**src/rtl/mdio_pkg.sv**
```systemverilog
// Shared definitions for the Clause-22 MDIO management controller: FSM states,
// frame constants and per-state bit counts.
package mdio_pkg;

    typedef enum logic [2:0] {
        IDLE = 3'd0,
        PRE  = 3'd1,
        HDR  = 3'd2,
        TA   = 3'd3,
        DATA = 3'd4,
        DONE = 3'd5
    } state_t;

    localparam logic [1:0] ST    = 2'b01;
    localparam logic [1:0] OP_WR = 2'b01;
    localparam logic [1:0] OP_RD = 2'b10;

    localparam int PRE_LEN  = 32;
    localparam int HDR_LEN  = 14;
    localparam int TA_LEN   = 2;
    localparam int DATA_LEN = 16;

    // Bit-counter reload on entry to a state: number of bits in that state minus one.
    function automatic logic [5:0] bit_reload(input state_t s);
        logic [5:0] r;
        r = 6'd0;
        case (s)
            PRE:     r = 6'(PRE_LEN - 1);
            HDR:     r = 6'(HDR_LEN - 1);
            TA:      r = 6'(TA_LEN - 1);
            DATA:    r = 6'(DATA_LEN - 1);
            default: r = 6'd0;
        endcase
        return r;
    endfunction

endpackage

```
**src/rtl/mdio_clk_gen.sv**
```systemverilog
// MDC generator: CLK_DIV-cycle low phase then CLK_DIV-cycle high phase, held low
// and reloaded whenever en is low so every frame starts on a fresh low phase.
module mdio_clk_gen #(
    parameter int CLK_DIV = 10
) (
    input  logic clk,
    input  logic rstn,
    input  logic en,
    output logic mdc,
    output logic fall_stb,
    output logic rise_end_stb
);

    localparam int CW = (CLK_DIV > 2) ? $clog2(CLK_DIV) : 1;
    localparam logic [CW-1:0] RELOAD = CW'(CLK_DIV - 1);

    logic [CW-1:0] cnt;

    always_ff @(posedge clk or negedge rstn) begin
        if (!rstn) begin
            cnt <= RELOAD;
            mdc <= 1'b0;
        end else if (!en) begin
            cnt <= RELOAD;
            mdc <= 1'b0;
        end else if (cnt == '0) begin
            cnt <= RELOAD;
            mdc <= ~mdc;
        end else begin
            cnt <= cnt - 1'b1;
        end
    end

    assign rise_end_stb = en && mdc && (cnt == '0);
    // mdc drops on the edge that closes the last high cycle, so both strobes share it.
    assign fall_stb     = rise_end_stb;

endmodule

```
**src/rtl/mdio_master_ctrl.sv**
```systemverilog
// Clause-22 MDIO master: serialises one read/write command into a 64-bit frame.
// Optional preamble suppression is enabled with `define MDIO_PREAMBLE_SUPPRESS_EN.
//
// state | meaning
// IDLE  | waiting for a command, cmd_ready high
// PRE   | 32 preamble ones
// HDR   | ST, OP, PHYAD, REGAD (14 bits)
// TA    | turnaround (write drives 10, read releases the line)
// DATA  | 16 data bits
// DONE  | one-cycle response strobe
module mdio_master_ctrl
    import mdio_pkg::*;
#(
    parameter int CLK_DIV = 10
) (
    input  logic        clk,
    input  logic        rstn,
    input  logic        cmd_valid,
    output logic        cmd_ready,
    input  logic        cmd_read,
    input  logic [4:0]  cmd_phy,
    input  logic [4:0]  cmd_reg,
    input  logic [15:0] cmd_wdata,
`ifdef MDIO_PREAMBLE_SUPPRESS_EN
    input  logic        cmd_nopre,
`endif
    output logic        rsp_valid,
    output logic [15:0] rsp_rdata,
    output logic        rsp_err,
    output logic        busy,
    output logic        mdc,
    output logic        mdio_o,
    output logic        mdio_oe,
    input  logic        mdio_i
);

    state_t      state, state_d;
    logic [5:0]  bit_cnt;
    logic [31:0] sreg;
    logic        is_rd;
    logic        err_q;
    logic [14:0] rd_shift;
    logic [15:0] rdata_q;
    logic        accept;
    logic        nopre;
    logic        bit_last;
    logic        clk_en;
    logic        fall_stb;
    logic        rise_end_stb;

`ifdef MDIO_PREAMBLE_SUPPRESS_EN
    assign nopre = cmd_nopre;
`else
    assign nopre = 1'b0;
`endif

    assign accept   = cmd_valid && (state == IDLE);
    assign bit_last = (bit_cnt == 6'd0);
    assign clk_en   = (state == PRE) || (state == HDR) || (state == TA) || (state == DATA);

    mdio_clk_gen #(.CLK_DIV(CLK_DIV)) u_clk_gen (
        .clk          (clk),
        .rstn         (rstn),
        .en           (clk_en),
        .mdc          (mdc),
        .fall_stb     (fall_stb),
        .rise_end_stb (rise_end_stb)
    );

    always_ff @(posedge clk or negedge rstn) begin
        if (!rstn) begin
            state    <= IDLE;
            bit_cnt  <= 6'd0;
            sreg     <= '1;
            is_rd    <= 1'b0;
            err_q    <= 1'b0;
            rd_shift <= '0;
            rdata_q  <= '0;
        end else begin
            state <= state_d;
            if (accept) begin
                // Read frames load ones into TA/DATA so the released line idles high.
                sreg    <= cmd_read ? {ST, OP_RD, cmd_phy, cmd_reg, 2'b11, 16'hFFFF}
                                    : {ST, OP_WR, cmd_phy, cmd_reg, 2'b10, cmd_wdata};
                is_rd   <= cmd_read;
                err_q   <= 1'b0;
                bit_cnt <= bit_reload(state_d);
            end else if (fall_stb) begin
                if (state != PRE) begin
                    sreg <= {sreg[30:0], 1'b1};
                end
                bit_cnt <= bit_last ? bit_reload(state_d) : bit_cnt - 6'd1;
            end
            if (rise_end_stb && is_rd) begin
                if ((state == TA) && bit_last) begin
                    err_q <= mdio_i;
                end
                if (state == DATA) begin
                    rd_shift <= {rd_shift[13:0], mdio_i};
                    if (bit_last) begin
                        rdata_q <= {rd_shift, mdio_i};
                    end
                end
            end
        end
    end

    always_comb begin
        state_d   = state;
        cmd_ready = 1'b0;
        rsp_valid = 1'b0;
        mdio_oe   = 1'b0;
        mdio_o    = sreg[31];
        case (state)
            IDLE: begin
                cmd_ready = 1'b1;
                if (accept) state_d = nopre ? HDR : PRE;
            end
            PRE: begin
                mdio_oe = 1'b1;
                mdio_o  = 1'b1;
                if (fall_stb && bit_last) state_d = HDR;
            end
            HDR: begin
                mdio_oe = 1'b1;
                if (fall_stb && bit_last) state_d = TA;
            end
            TA: begin
                mdio_oe = !is_rd;
                if (fall_stb && bit_last) state_d = DATA;
            end
            DATA: begin
                mdio_oe = !is_rd;
                if (fall_stb && bit_last) state_d = DONE;
            end
            DONE: begin
                rsp_valid = 1'b1;
                state_d   = IDLE;
            end
            default: state_d = IDLE;
        endcase
    end

    assign busy      = !cmd_ready;
    assign rsp_err   = rsp_valid && err_q;
    assign rsp_rdata = rdata_q;

endmodule

```
**config.mk**
```make
export PLATFORM = ihp-sg13g2
export DESIGN_NAME = mdio_master_ctrl
export DESIGN_NICKNAME = d
export VERILOG_FILES = /design/src/rtl/mdio_pkg.sv /design/src/rtl/mdio_clk_gen.sv /design/src/rtl/mdio_master_ctrl.sv
export SDC_FILE = /design/constraint.sdc
export NUM_CORES = 1
export LEC_CHECK = 0
export BUFFER_PORTS_ARGS = -buffer_cell sg13g2_buf_4
export CAP_MARGIN = 20
export CORE_MARGIN = 25
export CORE_UTILIZATION = 35
export CTS_BUF_LIST = sg13g2_buf_8
export DETAILED_ROUTE_END_ITERATION = 8
export PLACE_DENSITY = 0.61
export SYNTH_ARGS = -nofsm -noshare
export SYNTH_HDL_FRONTEND = slang
export SYNTH_HIERARCHICAL = 1
export SYNTH_SLANG_ARGS = --single-unit
```
**constraint.sdc**
```tcl
create_clock -name clk -period 2.3 [get_ports clk]
set_input_delay 0 -clock clk [delete_from_list [all_inputs] [get_ports clk]]
set_output_delay 0 -clock clk [all_outputs]
set_load 0.005 [all_outputs]
```
==> reports/summary.txt <==
status - finished, violations left
failing checks - fanout limit
Worst Path Required - 2.38 ns
Antenna Diode Count - 0
DRT antenna net count - 0
RSZ-0062 raised after global routing - no
Seq cells post-synth - 79
commonest non-fill, non-tap cells in the layout - 80 x mux2_1, 79 x dfrbpq_1, 53 x buf_4
Post-Synthesis Cells - 310
Setup Crit Path Kind - flop to flop
wire per inst - 26.8 um
Post-Syn Area per Cell - 21.8 um^2
VDD IR max - 6.06 mV
proportion of layout cells with a drive suffix above 1 - 19.3%
RR Endpoint - bit_cnt[0]$_DFFE_PN0P_
Fin. Hold Viols - 0
setup TNS - 0 ns
CTS tree - built
worst min path class - input port to flop
CP max FO - 8
DRT Pass-1 Iters - 4
WHS Path Cells - 3
utilization after layout - 42.5%
core area - 0.0188 mm^2
DRC Markers - 0
vias per inst - 6.03
Area growth syn-to-layout - 18.5%
Final Critical Period - 1.87 ns
Max clock buf depth - 2
antenna violations before repair - 0
height of the die - 189 um
Ys Warns - 4
GPL Wtd Cong - 0.502
CP Launch Type - flop
Final nets - 431
r2r setup slk - 0.43 ns
Worst-Skew Late Latency - 0.22 ns
Power Total - 3.93 mW
Boundary Pins - 54
Setup Viol. Count Final - 0
Pleak - 729 nW
Rows - 36
post-detail-place hpwl - 8230 um
max-fanout violation count - 1
CTS root buffer - buf_8
Die Area - 0.0357 mm^2
Well Taps - 0
Max Cap Violations - 0
Setup Skew - 0.00226 ns
syn_nets - 341
Max H-tree Level - 4
largest net degree at the start of global routing - 17
Final Cycle Share - 81.5%
fillers - 1109
total CTS buffers - 17
Synth cell types - 30
Slew @ Worst Pin - 0.354 ns
Worst Setup End Kind - flop
fmax - 534 MHz
1st-iter DRT viols - 71
worst flop-to-flop path startpoint - state[0]$_DFF_PN0_
Rel. slew slack - 85.9%
multi-input logic area - 0.00260 mm^2
worst endpoint data arrival time - 1.95 ns
fin. max-slew vios - 0
Clk pin slew, worst setup/hold paths - 0.03 ns
commonest non-fill, non-tap cell in the layout - mux2_1
sequential cell area fraction in the yosys report - 57.3%
Sink Count - 79
vias in the first global route - 2651
Die W - 189 um
WL final - 10700 um
Tot GR Track Use - 4.26%
Buffers on Ports - 53
Hold Path Origin - cmd_reg[2]
sequential cell area - 0.00387 mm^2
WHS Endpoint - sreg[20]$_DFFE_PN1P_
Post CTS Setup Buffer Count - 0
pwr/cell area - 492 mW/mm^2
Cell Area, Synth - 0.00675 mm^2
Vias - 2406
# resized after CTS - 0
grt total ovfl - 0
reg2reg path depth - 10
first-pass GRT wire length - 17300 um
Initial Utilization - 35.9%
stage by stage:
step | cell area (um^2) | cells | setup WS [ns] | hold slack [ns]
2_1_floorplan | 6750 | 310 | 0.576 | 0.0970
3_3_place_gp | 7540 | 378 | 0.534 | 0.205
3_5_place_dp | 7540 | 378 | 0.436 | 0.207
4_1_cts | 8000 | 399 | 0.406 | 0.0155
5_1_grt | 8000 | 399 | 0.182 | 0.0125
6_report | 8000 | 399 | 0.426 | 0.0280
what timing repair did:
action                                  in CTS  in global routing
endpoints found under the setup margin       0                  0
hold buffers                                 3                  0
endpoints found under the hold margin        6                  0
registers in the layout, summed over array words and instances (netlist names):
name	count
sreg	32
err_q	1
rsp_rdata	16
bit_cnt	6
u_clk_gen/mdc	1
is_rd	1
rd_shift	15
state	3
u_clk_gen/cnt	4
layout make-up:
cell class / instances / share of cell area, %
sequential: 79 / 48.4
multi-input combinational: 202 / 32.5
timing repair buffer: 91 / 13.4
clock buffer: 17 / 5.01
inverter: 9 / 0.612
clock inverter: 1 / 0.0680
report_power, final:
group	internal, mW	total (mW)	switching, mW
logic	0.422	0.717	0.295
registers	2.23	2.34	0.114
clock network	0.538	0.874	0.336
total	3.19	3.93	0.745
Yosys cell counts:
master | n | share of area [%]
nor2_2 | 2 | 0.32
nand3b_1 | 1 | 0.19
a21o_1 | 5 | 0.94
and4_1 | 3 | 0.64
nor3_2 | 2 | 0.48
or2_1 | 1 | 0.13
or3_1 | 2 | 0.38
o21ai_1 | 9 | 1.2
buf_1 | 8 | 0.86
nor2b_1 | 2 | 0.27
nand4_1 | 1 | 0.16
nand2_1 | 12 | 1.3
nor2_1 | 22 | 2.4
nand2b_1 | 3 | 0.40
a221oi_1 | 1 | 0.21
nor4_1 | 3 | 0.48
buf_2 | 2 | 0.27
dfrbpq_1 | 79 | 57
nand2b_2 | 2 | 0.43
nor3_1 | 8 | 1.1
nand3_1 | 3 | 0.40
and2_1 | 7 | 0.94
a21oi_1 | 29 | 3.9
buf_8 | 1 | 0.35
nand2_2 | 1 | 0.16
mux2_1 | 80 | 21
buf_4 | 9 | 1.9
xor2_1 | 1 | 0.21
xnor2_1 | 2 | 0.43
inv_1 | 9 | 0.73
per-layer routing:
metal   part of all wire, %  vias up  track usage, %  routed length (um)
Metal1                    -     1325               -                   -
Metal4                 0.66        0               0                  71
Metal2                   48     1063            9.41                5190
Metal3                   51       18            7.77                5440
Metal5                    0        -               0                   0
worst max-delay path, cell delays in order (launching register included):
cell and delay [ns]:
dfrbpq_1 0.25, nor2_2 0.13, xnor2_1 0.16, and2_1 0.14
nand2_1 0.05, nor3_1 0.15, buf_1 0.17, buf_1 0.19
and4_1 0.18, mux2_1 0.17, a221oi_1 0.14
worst max path at each step:
stage,startpoint,end,slack (ns),cells past startpoint
3_5_place_dp,state[0]$_DFF_PN0_,bit_cnt[0]$_DFFE_PN0P_,0.44,10
2_1_floorplan,state[0]$_DFF_PN0_,rsp_rdata[10]$_DFFE_PN0P_,0.58,12
5_1_grt,state[0]$_DFF_PN0_,bit_cnt[0]$_DFFE_PN0P_,0.18,10
4_1_cts,state[0]$_DFF_PN0_,bit_cnt[0]$_DFFE_PN0P_,0.41,10
3_3_place_gp,state[0]$_DFF_PN0_,bit_cnt[0]$_DFFE_PN0P_,0.53,10
6_report,state[0]$_DFF_PN0_,bit_cnt[0]$_DFFE_PN0P_,0.43,10
cell families after synthesis:
| group | Yosys count | synth area share (%) |
|---|---|---|
| compound gates | 44 | 6.26 |
| xor+xnor | 3 | 0.645 |
| buf+inv | 29 | 4.14 |
| flops | 79 | 57.3 |
| mux | 80 | 21.5 |
| simple gates | 75 | 10.1 |
No activity file was read; power rests on OpenSTA's default activity.
